==> config.mk <==
export PLATFORM = ihp-sg13g2
export DESIGN_NAME = ahb_out_arbiter_param_flat
export DESIGN_NICKNAME = d
export VERILOG_FILES = /design/src/rtl/ahb_arb_pkg.sv /design/src/rtl/ahb_out_arbiter_param_if.sv /design/src/rtl/ahb_arb_burst_tracker.sv /design/src/rtl/ahb_out_arbiter_param.sv /design/src/flat_wrapper.sv
export SDC_FILE = /design/constraint.sdc
export NUM_CORES = 1
export LEC_CHECK = 0
export ABC_AREA = 1
export BUFFER_PORTS_ARGS = -buffer_cell sg13g2_buf_2
export CAP_MARGIN = 30
export CORE_AREA = 24 24 87 90
export CTS_CLUSTER_DIAMETER = 100
export DETAILED_ROUTE_END_ITERATION = 16
export DIE_AREA = 0 0 111 114
export PLACE_DENSITY = 0.55
export SYNTH_ARGS = -nofsm -noshare
export SYNTH_HDL_FRONTEND = slang
export SYNTH_SLANG_ARGS = --single-unit
==> constraint.sdc <==
create_clock -name HCLK -period 2.6 [get_ports HCLK]
set_input_delay 0.52 -clock HCLK [delete_from_list [all_inputs] [get_ports HCLK]]
set_output_delay 0.52 -clock HCLK [all_outputs]
set_load 0.01 [all_outputs]
==> src/rtl/ahb_arb_pkg.sv <==
// Shared definitions for the AHB output-stage arbiter: HTRANS / HBURST
// encodings, arbitration mode selectors and the burst-length helper used
// by the burst tracker.
package ahb_arb_pkg;

    typedef logic [1:0] htrans_t;
    typedef logic [2:0] hburst_t;

    localparam htrans_t HTRANS_IDLE   = 2'b00;
    localparam htrans_t HTRANS_BUSY   = 2'b01;
    localparam htrans_t HTRANS_NONSEQ = 2'b10;
    localparam htrans_t HTRANS_SEQ    = 2'b11;

    localparam hburst_t HBURST_SINGLE = 3'b000;
    localparam hburst_t HBURST_INCR   = 3'b001;
    localparam hburst_t HBURST_WRAP4  = 3'b010;
    localparam hburst_t HBURST_INCR4  = 3'b011;
    localparam hburst_t HBURST_WRAP8  = 3'b100;
    localparam hburst_t HBURST_INCR8  = 3'b101;
    localparam hburst_t HBURST_WRAP16 = 3'b110;
    localparam hburst_t HBURST_INCR16 = 3'b111;

    localparam int ARB_MODE_RR    = 0;
    localparam int ARB_MODE_FIXED = 1;

    // Number of SEQ beats that still hold the grant after the NONSEQ beat,
    // excluding the final beat (the hold drops while the last SEQ is seen).
    function automatic logic [3:0] burst_remain_init(input hburst_t hburst,
                                                     input logic [3:0] incr_remain);
        logic [3:0] r;
        case (hburst)
            HBURST_INCR:                 r = incr_remain;
            HBURST_WRAP4,  HBURST_INCR4: r = 4'd2;
            HBURST_WRAP8,  HBURST_INCR8: r = 4'd6;
            HBURST_WRAP16, HBURST_INCR16: r = 4'd14;
            default:                     r = 4'd0;
        endcase
        return r;
    endfunction

endpackage

==> src/rtl/ahb_out_arbiter_param_if.sv <==
// Bus bundle between the input stages / routed slave port and the output
// arbiter.
//   req           per-port request from the input stages
//   HREADYM       output-port transfer done, qualifies all updates
//   HSELM/HTRANSM/HBURSTM/HMASTLOCKM  control of the currently routed port
//   addr_in_port  granted port index
//   no_port       no port selected
//   grant_onehot  one-hot grant, all zero when no_port=1
interface ahb_out_arbiter_param_if #(
    parameter int NUM_PORTS = 4,
    parameter int PW        = (NUM_PORTS > 2) ? $clog2(NUM_PORTS) : 1
);
    logic [NUM_PORTS-1:0] req;
    logic                 HREADYM;
    logic                 HSELM;
    logic [1:0]           HTRANSM;
    logic [2:0]           HBURSTM;
    logic                 HMASTLOCKM;
    logic [PW-1:0]        addr_in_port;
    logic                 no_port;
    logic [NUM_PORTS-1:0] grant_onehot;

    modport master (
        output req, HREADYM, HSELM, HTRANSM, HBURSTM, HMASTLOCKM,
        input  addr_in_port, no_port, grant_onehot
    );

    modport slave (
        input  req, HREADYM, HSELM, HTRANSM, HBURSTM, HMASTLOCKM,
        output addr_in_port, no_port, grant_onehot
    );
endinterface

==> src/rtl/ahb_arb_burst_tracker.sv <==
// Burst tracker for the output arbiter. Follows the routed port's transfers
// and reports whether the grant must be held through the next edge.
//   HCLK, HRESETn   clock, asynchronous active-low reset
//   hready          register update enable
//   hsel/htrans/hburst  routed port control
//   next_hold       combinational next value of the hold flag
module ahb_arb_burst_tracker
    import ahb_arb_pkg::*;
#(
    parameter int INCR_HOLD_BEATS = 4,
    parameter int EARLY_INCR_MAX  = 1
) (
    input  logic    HCLK,
    input  logic    HRESETn,
    input  logic    hready,
    input  logic    hsel,
    input  htrans_t htrans,
    input  hburst_t hburst,
    output logic    next_hold
);
    localparam logic [3:0] INCR_REMAIN = 4'(INCR_HOLD_BEATS - 2);
    localparam logic [1:0] EARLY_MAX   = 2'(EARLY_INCR_MAX);

    logic [3:0] remain_q, remain_d;
    logic       hold_q, hold_d;
    logic [1:0] early_cnt_q, early_cnt_d;

    always_comb begin
        remain_d = remain_q;
        hold_d   = hold_q;
        if (!hsel) begin
            remain_d = '0;
            hold_d   = 1'b0;
        end else begin
            case (htrans)
                HTRANS_BUSY: begin
                    // BUSY stretches the burst without consuming a beat
                end
                HTRANS_SEQ: begin
                    if (remain_q == 4'd0) hold_d = 1'b0;
                    else                  remain_d = remain_q - 4'd1;
                end
                HTRANS_NONSEQ: begin
                    // After too many short INCR bursts in a row, INCR stops
                    // holding so one port cannot starve the others.
                    if (hburst == HBURST_SINGLE ||
                        (hburst == HBURST_INCR && early_cnt_q == EARLY_MAX)) begin
                        remain_d = '0;
                        hold_d   = 1'b0;
                    end else begin
                        remain_d = burst_remain_init(hburst, INCR_REMAIN);
                        hold_d   = 1'b1;
                    end
                end
                default: begin
                    remain_d = '0;
                    hold_d   = 1'b0;
                end
            endcase
        end
    end

    // A NONSEQ arriving while still holding means the previous burst was cut short
    always_comb begin
        early_cnt_d = early_cnt_q;
        if (!hold_d)
            early_cnt_d = '0;
        else if (hold_q && htrans == HTRANS_NONSEQ && early_cnt_q != 2'd3)
            early_cnt_d = early_cnt_q + 2'd1;
    end

    always_ff @(posedge HCLK or negedge HRESETn) begin
        if (!HRESETn) begin
            remain_q    <= '0;
            hold_q      <= 1'b0;
            early_cnt_q <= '0;
        end else if (hready) begin
            remain_q    <= remain_d;
            hold_q      <= hold_d;
            early_cnt_q <= early_cnt_d;
        end
    end

    assign next_hold = hold_d;
endmodule

==> src/rtl/ahb_out_arbiter_param.sv <==
// Parametrised output-stage arbiter for the AHB bus matrix: selects which
// input port drives the shared slave output.
//   HCLK, HRESETn  clock, asynchronous active-low reset
//   bus (slave)    req / routed-port control in, addr_in_port / no_port /
//                  grant_onehot out
module ahb_out_arbiter_param
    import ahb_arb_pkg::*;
#(
    parameter int                   NUM_PORTS       = 4,
    parameter logic [NUM_PORTS-1:0] PORT_MASK       = '1,
    parameter int                   ARB_MODE        = 0,
    parameter int                   INCR_HOLD_BEATS = 4,
    parameter int                   EARLY_INCR_MAX  = 1
) (
    input  logic              HCLK,
    input  logic              HRESETn,
    ahb_out_arbiter_param_if.slave bus
);
    localparam int PW = (NUM_PORTS > 2) ? $clog2(NUM_PORTS) : 1;

    logic                 next_hold;
    logic [NUM_PORTS-1:0] mreq;
    logic [PW-1:0]        addr_in_port_q, addr_in_port_d;
    logic                 no_port_q, no_port_d;
    logic [PW-1:0]        lowest_idx, above_idx, below_idx, rot_idx, pick_idx;
    logic                 lowest_found, above_found, below_found, rot_found, pick_found;

    ahb_arb_burst_tracker #(
        .INCR_HOLD_BEATS (INCR_HOLD_BEATS),
        .EARLY_INCR_MAX  (EARLY_INCR_MAX)
    ) u_tracker (
        .HCLK      (HCLK),
        .HRESETn   (HRESETn),
        .hready    (bus.HREADYM),
        .hsel      (bus.HSELM),
        .htrans    (bus.HTRANSM),
        .hburst    (bus.HBURSTM),
        .next_hold (next_hold)
    );

    assign mreq = bus.req & PORT_MASK;

    // Descending scan: the last hit is the lowest index in each class.
    // "above" is the first port after the current one, "below" the first
    // port after wrapping; together they form the round-robin order.
    always_comb begin
        lowest_found = 1'b0;
        lowest_idx   = '0;
        above_found  = 1'b0;
        above_idx    = '0;
        below_found  = 1'b0;
        below_idx    = '0;
        for (int i = NUM_PORTS - 1; i >= 0; i--) begin
            if (mreq[i]) begin
                lowest_found = 1'b1;
                lowest_idx   = PW'(i);
                if (PW'(i) > addr_in_port_q) begin
                    above_found = 1'b1;
                    above_idx   = PW'(i);
                end
                if (PW'(i) < addr_in_port_q) begin
                    below_found = 1'b1;
                    below_idx   = PW'(i);
                end
            end
        end
    end

    assign rot_found  = above_found | below_found;
    assign rot_idx    = above_found ? above_idx : below_idx;
    assign pick_found = (ARB_MODE == ARB_MODE_FIXED) ? lowest_found : rot_found;
    assign pick_idx   = (ARB_MODE == ARB_MODE_FIXED) ? lowest_idx   : rot_idx;

    // Using next_hold keeps the grant through the last beat of a burst
    always_comb begin
        addr_in_port_d = addr_in_port_q;
        no_port_d      = no_port_q;
        if (bus.HMASTLOCKM || next_hold) begin
            no_port_d = 1'b0;
        end else if (no_port_q) begin
            if (lowest_found) begin
                addr_in_port_d = lowest_idx;
                no_port_d      = 1'b0;
            end
        end else if (pick_found) begin
            addr_in_port_d = pick_idx;
        end else if (!bus.HSELM) begin
            no_port_d = 1'b1;
        end
    end

    always_ff @(posedge HCLK or negedge HRESETn) begin
        if (!HRESETn) begin
            addr_in_port_q <= '0;
            no_port_q      <= 1'b1;
        end else if (bus.HREADYM) begin
            addr_in_port_q <= addr_in_port_d;
            no_port_q      <= no_port_d;
        end
    end

    always_comb begin
        bus.grant_onehot = '0;
        for (int i = 0; i < NUM_PORTS; i++)
            bus.grant_onehot[i] = !no_port_q && (addr_in_port_q == PW'(i));
    end

    assign bus.addr_in_port = addr_in_port_q;
    assign bus.no_port      = no_port_q;
endmodule

==> src/flat_wrapper.sv <==
// flat-port wrapper written by rule: the top's interface ports become plain ports
module ahb_out_arbiter_param_flat import ahb_arb_pkg::*;
#(
    parameter int                   NUM_PORTS       = 4,
    parameter logic [NUM_PORTS-1:0] PORT_MASK       = '1,
    parameter int                   ARB_MODE        = 0,
    parameter int                   INCR_HOLD_BEATS = 4,
    parameter int                   EARLY_INCR_MAX  = 1
)
  (HCLK, HRESETn, bus_req, bus_HREADYM, bus_HSELM, bus_HTRANSM, bus_HBURSTM, bus_HMASTLOCKM, bus_addr_in_port, bus_no_port, bus_grant_onehot);
  ahb_out_arbiter_param_if #(.NUM_PORTS(NUM_PORTS)) bus_i ();
  input  logic HCLK;
  input  logic HRESETn;
  input wire logic [$bits(bus_i.req)-1:0] bus_req;
  input wire logic [$bits(bus_i.HREADYM)-1:0] bus_HREADYM;
  input wire logic [$bits(bus_i.HSELM)-1:0] bus_HSELM;
  input wire logic [$bits(bus_i.HTRANSM)-1:0] bus_HTRANSM;
  input wire logic [$bits(bus_i.HBURSTM)-1:0] bus_HBURSTM;
  input wire logic [$bits(bus_i.HMASTLOCKM)-1:0] bus_HMASTLOCKM;
  output wire logic [$bits(bus_i.addr_in_port)-1:0] bus_addr_in_port;
  output wire logic [$bits(bus_i.no_port)-1:0] bus_no_port;
  output wire logic [$bits(bus_i.grant_onehot)-1:0] bus_grant_onehot;
  assign bus_i.req = bus_req;
  assign bus_i.HREADYM = bus_HREADYM;
  assign bus_i.HSELM = bus_HSELM;
  assign bus_i.HTRANSM = bus_HTRANSM;
  assign bus_i.HBURSTM = bus_HBURSTM;
  assign bus_i.HMASTLOCKM = bus_HMASTLOCKM;
  assign bus_addr_in_port = bus_i.addr_in_port;
  assign bus_no_port = bus_i.no_port;
  assign bus_grant_onehot = bus_i.grant_onehot;
  ahb_out_arbiter_param #(.NUM_PORTS(NUM_PORTS), .PORT_MASK(PORT_MASK), .ARB_MODE(ARB_MODE), .INCR_HOLD_BEATS(INCR_HOLD_BEATS), .EARLY_INCR_MAX(EARLY_INCR_MAX)) u_core (.HCLK(HCLK), .HRESETn(HRESETn), .bus(bus_i));
endmodule
==> flow_summary.yaml, run 1 <==
run_status:
  status: "finished, final reports clean"
placement:
  dp_hpwl_um: 2450
  port_buffers: 20
  dp.cells: 147
  detailedPlace.worstSlack_ns: 1.30
  place.gp.congestion: 0.492
yosys:
  synth_most_common_cell: "nand2_1"
  synth.avg_cell_area_um2: 11.6
  synth_flop_cell: "dfrbpq_1"
  synth_top_area_cell: "dfrbpq_1"
  yosysSeqAreaShare: 0.338
  post_synth_inst_count: 125
  synth.top_cells.by_area: "dfrbpq_1 34%, nand2_1 16%, inv_1 6.8%"
  yosysWarnings: 1
  synth_top_area_frac: 0.338
  synth_nets: 139
  ys_top_cells_by_count: "32 x nand2_1, 18 x inv_1, 10 x dfrbpq_1, 10 x nor2_1"
  synth-seq-cells: 10
  yosysUniqueCellTypes: 21
  syn_area_um2: 1450
worst_setup_path:
  slowest_delay_ns: 0.20
  worstPathArrival_ns: 0.85
  crit_path_end_kind: "primary output"
  r2r-end: "u_core.bus.addr_in_port[1]"
  path_cells: "buf_1 > nand2_2 > inv_1 > nand2_1 > inv_1 > buf_2"
  path_max_fanout: 8
  rr_startpoint: "u_core.bus.addr_in_port[1]"
  cp_top_family: "buffers and inverters"
  critPathLaunch: "u_core.bus.addr_in_port[1]"
  crit_path_top_delay_cell: "dfrbpq_1"
  worstSetupPathType: "reg2out"
  cp-start-kind: "flip-flop"
  cp.required_ns: 2.08
  worst-r2r-cell-count: 9
  cpMostUsedCell: "inv_1"
  r2r_slack_ns: 1.52
  endpoint: "bus_grant_onehot[3]"
  cp.depth: 6
  cp.buffers_inverters: 4
power_and_ir_drop:
  vdd_drop_max_mv: 1.59
  power_density_nw_per_um2: 288
  power.leakage_nw: 137
clock_network:
  cts_root_buf: "buf_2"
  clockBufferDepth: 2
  clk_pin_slew_ns: 0.07
  cts_max_level: 1
  numCtsBuffers: 3
  clock_sinks: 10
  post_cts_resized: 0
  clk_latency_ns: 0.17
  ctsHoldBuffers: 0
  cts_tree: "built"
  cts_setup_buffers: 0
min_path:
  hold_path.class: "reg2reg"
route:
  wl_per_cell_um: 19.4
  wl_metal4_um: 40
  wirelength_um: 2910
  vias: 826
  wl_metal3_um: 1290
  vias_per_cell: 5.51
  drc: 0
  drtIter0Drc: 58
  metal2_length_um: 1580
  drtAntennaViolNets: 0
  first_pass_iters: 4
timing:
  final-setup-viol-count: 0
  worst_pin_slew_ns: 0.188
  rsz0062_at_grt: "no"
  finalWorstSetupSlack_ns: 1.23
  final.min_clock_period_ns: 1.37
  finalCritPeriodShare: 0.527
  relSlewSlack: 0.925
  timing.hold.ws_ns: 0.308
  max_freq_mhz: 730
  slew_violations: 0
  drv_fanout: 0
  clock_skew_ns: 0.0110
  tns_ns: 0
  hold_violations: 0
grt:
  grt_start_max_net_pins: 9
  grt_overflow: 0
  grt_pass1_wl_um: 4670
  globalRouteTotalUtil: 0.0334
  grt_pass1_vias: 832
  grt_antenna_before_repair: 0
floorplanning:
  die_h_um: 114
  tap_cells: 0
  die_area_um2: 12700
  initial_core_util: 0.382
  pin_count: 21
  fp.coreArea_um2: 3800
  die_width_um: 111
  rows: 16
finish:
  drive_gt1_frac: 0.253
  seqCellArea_um2: 490
  area_delta_synth_final_pct: 15.4
  finalNonFillerCells: 150
  antenna-diode-count: 0
  fill_cells: 259
  multi_input_area_um2: 835
  final_nets: 166
run:
  drv_cap: 0
-- power breakdown --
group,switching (W),internal [W],total [W]
Clock,0.0000339,0.0000230,0.0000571
Sequential,0.0000148,0.000236,0.000251
Combinational,0.000101,0.0000729,0.000174
Total,0.000150,0.000332,0.000482
-- area by class of cell --
| type | instances | area share |
|---|---|---|
| inverter | 22 | 0.0758 |
| multi-input combinational | 93 | 0.498 |
| clock buffer | 3 | 0.0163 |
| timing repair buffer | 22 | 0.117 |
| sequential | 10 | 0.293 |
-- metrics by stage --
stage / total power (W) / instance area (µm²) / utilization
floorplan: 0.000359 / 1450 / -
global placement: 0.000431 / 1650 / 0.433
detailed placement: 0.000431 / 1650 / 0.433
CTS: 0.000487 / 1670 / 0.440
global route: 0.000516 / 1670 / 0.440
finish: 0.000482 / 1670 / 0.440
-- kinds of logic after synthesis --
kind of cell,Yosys count,synth area share
flops,10,0.338
xor+xnor,3,0.0300
compound gates,19,0.127
simple gates,71,0.418
buf+inv,22,0.0875
-- flip-flops by register name (all words and copies together) (netlist names) --
register and cells:
u_core.bus.no_port 1, u_core.u_tracker.hold_q 1, u_core.u_tracker.remain_q 4, u_core.bus.addr_in_port 2, u_core.u_tracker.early_cnt_q 2
-- per-layer routing --
| metal | global-route usage | up-vias | part of all wire |
|---|---|---|---|
| Metal5 | 0 | - | 0 |
| Metal4 | 0 | 0 | 0.014 |
| Metal3 | 0.0520 | 12 | 0.44 |
| Metal2 | 0.0860 | 357 | 0.54 |
| Metal1 | - | 457 | - |
-- cell usage in the layout, fill, tap and decap left out, types with 5 or more instances in the layout --
cell | Yosys | final
inv_1 | 18 | 18
a21oi_1 | 9 | 9
o21ai_1 | 6 | 6
nor2_2 | 5 | 5
buf_2 | 0 | 23
nand2_1 | 32 | 32
dfrbpq_1 | 10 | 10
nor2_1 | 10 | 10
nand3_1 | 9 | 9
-- worst min-delay path by stage --
stage | from | endpoint | slack [ns] | cells past startpoint
after floorplan | u_core.u_tracker.remain_q[2] | u_core.u_tracker.remain_q[2] | 0.27 | 2
after global placement | u_core.bus.addr_in_port[1] | u_core.bus.addr_in_port[1] | 0.28 | 2
after detailed placement | u_core.bus.addr_in_port[1] | u_core.bus.addr_in_port[1] | 0.28 | 2
after CTS | u_core.bus.addr_in_port[1] | u_core.bus.addr_in_port[1] | 0.31 | 2
after global routing | u_core.bus.addr_in_port[1] | u_core.bus.addr_in_port[1] | 0.32 | 2
final | u_core.u_tracker.remain_q[2] | u_core.u_tracker.remain_q[2] | 0.31 | 2
-- worst min-delay path: stages, from the launching register on --
cell and delay [ns]:
dfrbpq_1 0.20, nand2_1 0.04, o21ai_1 0.04
(Power assumes the default switching activity.)
==> run 2: changes to the inputs <==
==> constraint.sdc (replaced) <==
create_clock -name HCLK -period 1.3 [get_ports HCLK]
set_input_delay 0.26 -clock HCLK [delete_from_list [all_inputs] [get_ports HCLK]]
set_output_delay 0.26 -clock HCLK [all_outputs]
set_load 0.01 [all_outputs]
==> flow_summary.yaml, run 2 (synthesis results as in run 1) <==
finish:
  area_delta_synth_final_pct: 15.4
  top_register: "u_core.u_tracker.remain_q"
  fill_cells: 259
  largest_reg_flops: 4
  multi_input_area_um2: 835
  layout_common_cells: "32 x nand2_1, 23 x buf_2, 18 x inv_1"
  final_nets: 166
  drive_gt1_frac: 0.253
  final_common_cell: "nand2_1"
  antenna-diode-count: 0
  seqCellArea_um2: 490
timing:
  relSlewSlack: 0.918
  hold_violations: 0
  clock_skew_ns: 0.00795
  timing.hold.ws_ns: 0.308
  final.min_clock_period_ns: 1.05
  slew_violations: 0
  rsz0062_at_grt: "no"
  drv_fanout: 0
  final-setup-viol-count: 0
  finalWorstSetupSlack_ns: 0.253
  tns_ns: 0
  max_freq_mhz: 955
  worst_pin_slew_ns: 0.207
  finalCritPeriodShare: 0.805
floorplanning:
  initial_core_util: 0.382
  die_width_um: 111
  die_area_um2: 12700
  pin_count: 21
  tap_cells: 0
  die_h_um: 114
  rows: 16
  fp.coreArea_um2: 3800
power_and_ir_drop:
  p_switching_w: 0.000295
  power_density_nw_per_um2: 573
  pwr-share-comb: 0.351
  vdd_drop_max_mv: 6.13
  netSwitchingFraction: 0.307
  power.leakage_nw: 136
  p_clk_frac: 0.114
  cell_internal_pwr_w: 0.000665
  total_power_w: 0.000960
  power_frac_seq: 0.536
clock_network:
  clk_pin_slew_ns: 0.05
  cts_tree: "built"
  cts_setup_buffers: 0
  clk_latency_ns: 0.16
  cts_max_level: 1
  cts_root_buf: "buf_2"
  clock_sinks: 10
  clockBufferDepth: 2
  post_cts_resized: 0
  ctsHoldBuffers: 0
  numCtsBuffers: 3
grt:
  grt_pass1_wl_um: 4820
  grt_overflow: 0
  grt_antenna_before_repair: 0
  grt_start_max_net_pins: 8
  grt_pass1_vias: 849
  globalRouteTotalUtil: 0.0351
worst_setup_path:
  worstSetupPathType: "reg2out"
  worstPathArrival_ns: 0.79
  path_max_fanout: 6
  cp.required_ns: 1.04
  worst-r2r-cell-count: 8
  r2r_slack_ns: 0.32
  cp-start-kind: "flip-flop"
  crit_path_end_kind: "primary output"
route:
  drtAntennaViolNets: 0
  vias_per_cell: 5.39
  drc: 0
  first_pass_iters: 4
  wl_per_cell_um: 20.0
  drtIter0Drc: 48
  wirelength_um: 2990
  vias: 809
placement:
  port_buffers: 20
  detailedPlace.worstSlack_ns: 0.248
  place.gp.congestion: 0.490
  dp_hpwl_um: 2550
run:
  drv_cap: 0
min_path:
  hold_path.class: "in2async"
run_status:
  status: "finished, final reports clean"
[run 2: layout make-up]
cell class | count | share of cell area
multi-input cells | 93 | 0.498
inverters | 22 | 0.0758
clock buffers | 3 | 0.0163
flip-flops and latches | 10 | 0.293
repair buffers | 22 | 0.117
[run 2: final timing paths]
path	start	end
max	u_core.bus.addr_in_port[1]	bus_grant_onehot[2]
min	HRESETn	u_core.bus.addr_in_port[1]
max reg2reg	u_core.bus.addr_in_port[0]	u_core.bus.addr_in_port[1]
min reg2reg	u_core.u_tracker.remain_q[2]	u_core.u_tracker.remain_q[2]
max in group asynchronous	HRESETn	u_core.u_tracker.hold_q
min in group HCLK	u_core.u_tracker.remain_q[2]	u_core.u_tracker.remain_q[2]
[run 2: worst max-delay path: stages (launching register included)]
cell and delay, ns:
dfrbpq_1 0.26, buf_1 0.14, inv_1 0.05, nor3_1 0.08
buf_2 0.10
[run 2: routing by layer]
layer / wire length [µm] / track usage / up-vias
Metal3: 1340 / 0.0577 / 9
Metal5: 0 / 0 / -
Metal1: - / - / 459
Metal4: 28 / 0 / 0
Metal2: 1630 / 0.0864 / 341
[run 2: power by group through the flow]
| stage | clock network [W] | logic (W) | registers (W) |
|---|---|---|---|
| global route | 0.000126 | 0.000384 | 0.000521 |
| floorplan | 0 | 0.000197 | 0.000521 |
| finish | 0.000109 | 0.000336 | 0.000514 |
| detailed placement | 0 | 0.000345 | 0.000520 |
| CTS | 0.000113 | 0.000344 | 0.000515 |
| global placement | 0 | 0.000341 | 0.000522 |
[run 2: metrics by stage]
| stage | util | instance area, µm² | std cells |
|---|---|---|---|
| floorplan | - | 1450 | 125 |
| global placement | 0.433 | 1650 | 147 |
| detailed placement | 0.433 | 1650 | 147 |
| CTS | 0.440 | 1670 | 150 |
| global route | 0.440 | 1670 | 150 |
| finish | 0.440 | 1670 | 150 |
==> run 3: changes to the inputs <==
==> constraint.sdc (replaced) <==
create_clock -name HCLK -period 1 [get_ports HCLK]
set_input_delay 0.2 -clock HCLK [delete_from_list [all_inputs] [get_ports HCLK]]
set_output_delay 0.2 -clock HCLK [all_outputs]
set_load 0.01 [all_outputs]
==> flow_summary.yaml, run 3 (synthesis results as in run 1) <==
run_status:
  status: "finished, final reports clean"
worst_setup_path:
  cp.required_ns: 0.80
  endpoint: "bus_grant_onehot[1]"
  crit_path_top_delay_cell: "dfrbpq_1"
  worstSetupPathType: "reg2out"
  worst-r2r-cell-count: 8
  crit_path_end_kind: "primary output"
  r2r_slack_ns: 0.08
  cp-start-kind: "flip-flop"
  path_cells: "buf_1 > and3_1 > buf_2"
  worstPathArrival_ns: 0.73
  r2r-end: "u_core.bus.addr_in_port[0]"
  path_max_fanout: 5
  critPathLaunch: "u_core.bus.addr_in_port[0]"
  slowest_delay_ns: 0.23
  rr_startpoint: "u_core.bus.addr_in_port[1]"
finish:
  antenna-diode-count: 0
  final_nets: 179
  largest_reg_flops: 4
  area_delta_synth_final_pct: 24.7
  postLayoutCoreUtil: 0.476
  top_register: "u_core.u_tracker.remain_q"
  fill_cells: 263
  drive_gt1_frac: 0.294
  final_common_cell: "nand2_1"
  layout_common_cells: "30 x nand2_1, 23 x buf_2, 17 x inv_1"
  finalInstanceArea_um2: 1810
timing:
  relSlewSlack: 0.949
  hold_violations: 0
  timing.hold.ws_ns: 0.264
  final-setup-viol-count: 0
  finalCritPeriodShare: 0.931
  rsz0062_at_grt: "yes"
  clock_skew_ns: 0.0117
  final.min_clock_period_ns: 0.931
  worst_pin_slew_ns: 0.129
  slew_violations: 0
  drv_fanout: 0
  tns_ns: 0
  max_freq_mhz: 1070
  finalWorstSetupSlack_ns: 0.0694
placement:
  place.gp.congestion: 0.488
  dp_hpwl_um: 2640
  dpl_cell_area_um2: 1690
  port_buffers: 20
  detailedPlace.worstSlack_ns: 0.0275
route:
  drtIter0Drc: 43
  wl_per_cell_um: 19.1
  vias_per_cell: 5.42
  first_pass_iters: 4
  vias: 883
  drc: 0
  wirelength_um: 3110
  drtAntennaViolNets: 0
floorplanning:
  die_width_um: 111
  pin_count: 21
  fp.coreArea_um2: 3800
  rows: 16
  initial_core_util: 0.382
  die_area_um2: 12700
  die_h_um: 114
  tap_cells: 0
clock_network:
  clk_pin_slew_ns: 0.07
  clk_latency_ns: 0.16
  cts_tree: "built"
  clockBufferDepth: 2
  cts_max_level: 1
  clock_sinks: 10
  numCtsBuffers: 3
  cts_root_buf: "buf_2"
power_and_ir_drop:
  power.leakage_nw: 127
  vdd_drop_max_mv: 15.9
  power_density_nw_per_um2: 732
min_path:
  hold_path.class: "in2async"
grt:
  grt_antenna_before_repair: 0
  grt_pass1_vias: 912
  grt_start_max_net_pins: 8
  globalRouteTotalUtil: 0.0355
  grt_pass1_wl_um: 4980
  grt_overflow: 0
run:
  drv_cap: 0
[run 3: layout make-up]
cell class,count,area (µm²),share of cell area
clock buffer,3,27.2,0.0150
inverter,22,129,0.0711
multi-input combinational,93,851,0.470
sequential,10,497,0.275
timing repair buffer,35,307,0.169
[run 3: worst min-delay path by stage]
stage	cells after the start	startpoint	to	slack (ns)
after floorplan	2	u_core.u_tracker.remain_q[2]	u_core.u_tracker.remain_q[2]	0.27
after global placement	2	u_core.u_tracker.remain_q[2]	u_core.u_tracker.remain_q[2]	0.29
after detailed placement	2	u_core.u_tracker.remain_q[2]	u_core.u_tracker.remain_q[2]	0.29
after CTS	1	HRESETn	u_core.u_tracker.hold_q	0.26
after global routing	1	HRESETn	u_core.u_tracker.hold_q	0.26
final	1	HRESETn	u_core.u_tracker.hold_q	0.26
[run 3: report_power, final]
group	switching, W	internal [W]
Sequential	0.0000494	0.000620
Clock	0.0000836	0.0000598
Combinational	0.000273	0.000240
[run 3: metrics by stage]
step	std cells	total power, W
CTS	156	0.00128
floorplan	125	0.000934
detailed placement	153	0.00114
global placement	153	0.00113
global route	163	0.00142
finish	163	0.00133
[run 3: repair_timing]
item,4_1_cts,5_1_grt
pin swaps,0,2
hold buffers,0,0
gates cloned,0,0
endpoints found under the setup margin,1,10
setup buffers,0,7
gates resized for setup,1,10
[run 3: critical path: cells and delay by family, from the launching register on]
family / cells / cell delay [ns]
buffers and inverters: 2 / 0.21
flip-flops: 1 / 0.23
AND/OR/NAND/NOR: 1 / 0.14
[run 3: routing by layer]
metal,wire length [µm],track usage,vias up,part of all wire
Metal5,0,0,-,0
Metal4,23,0,0,0.0074
Metal3,1420,0.0594,8,0.46
Metal2,1670,0.0860,390,0.54
Metal1,-,-,485,-
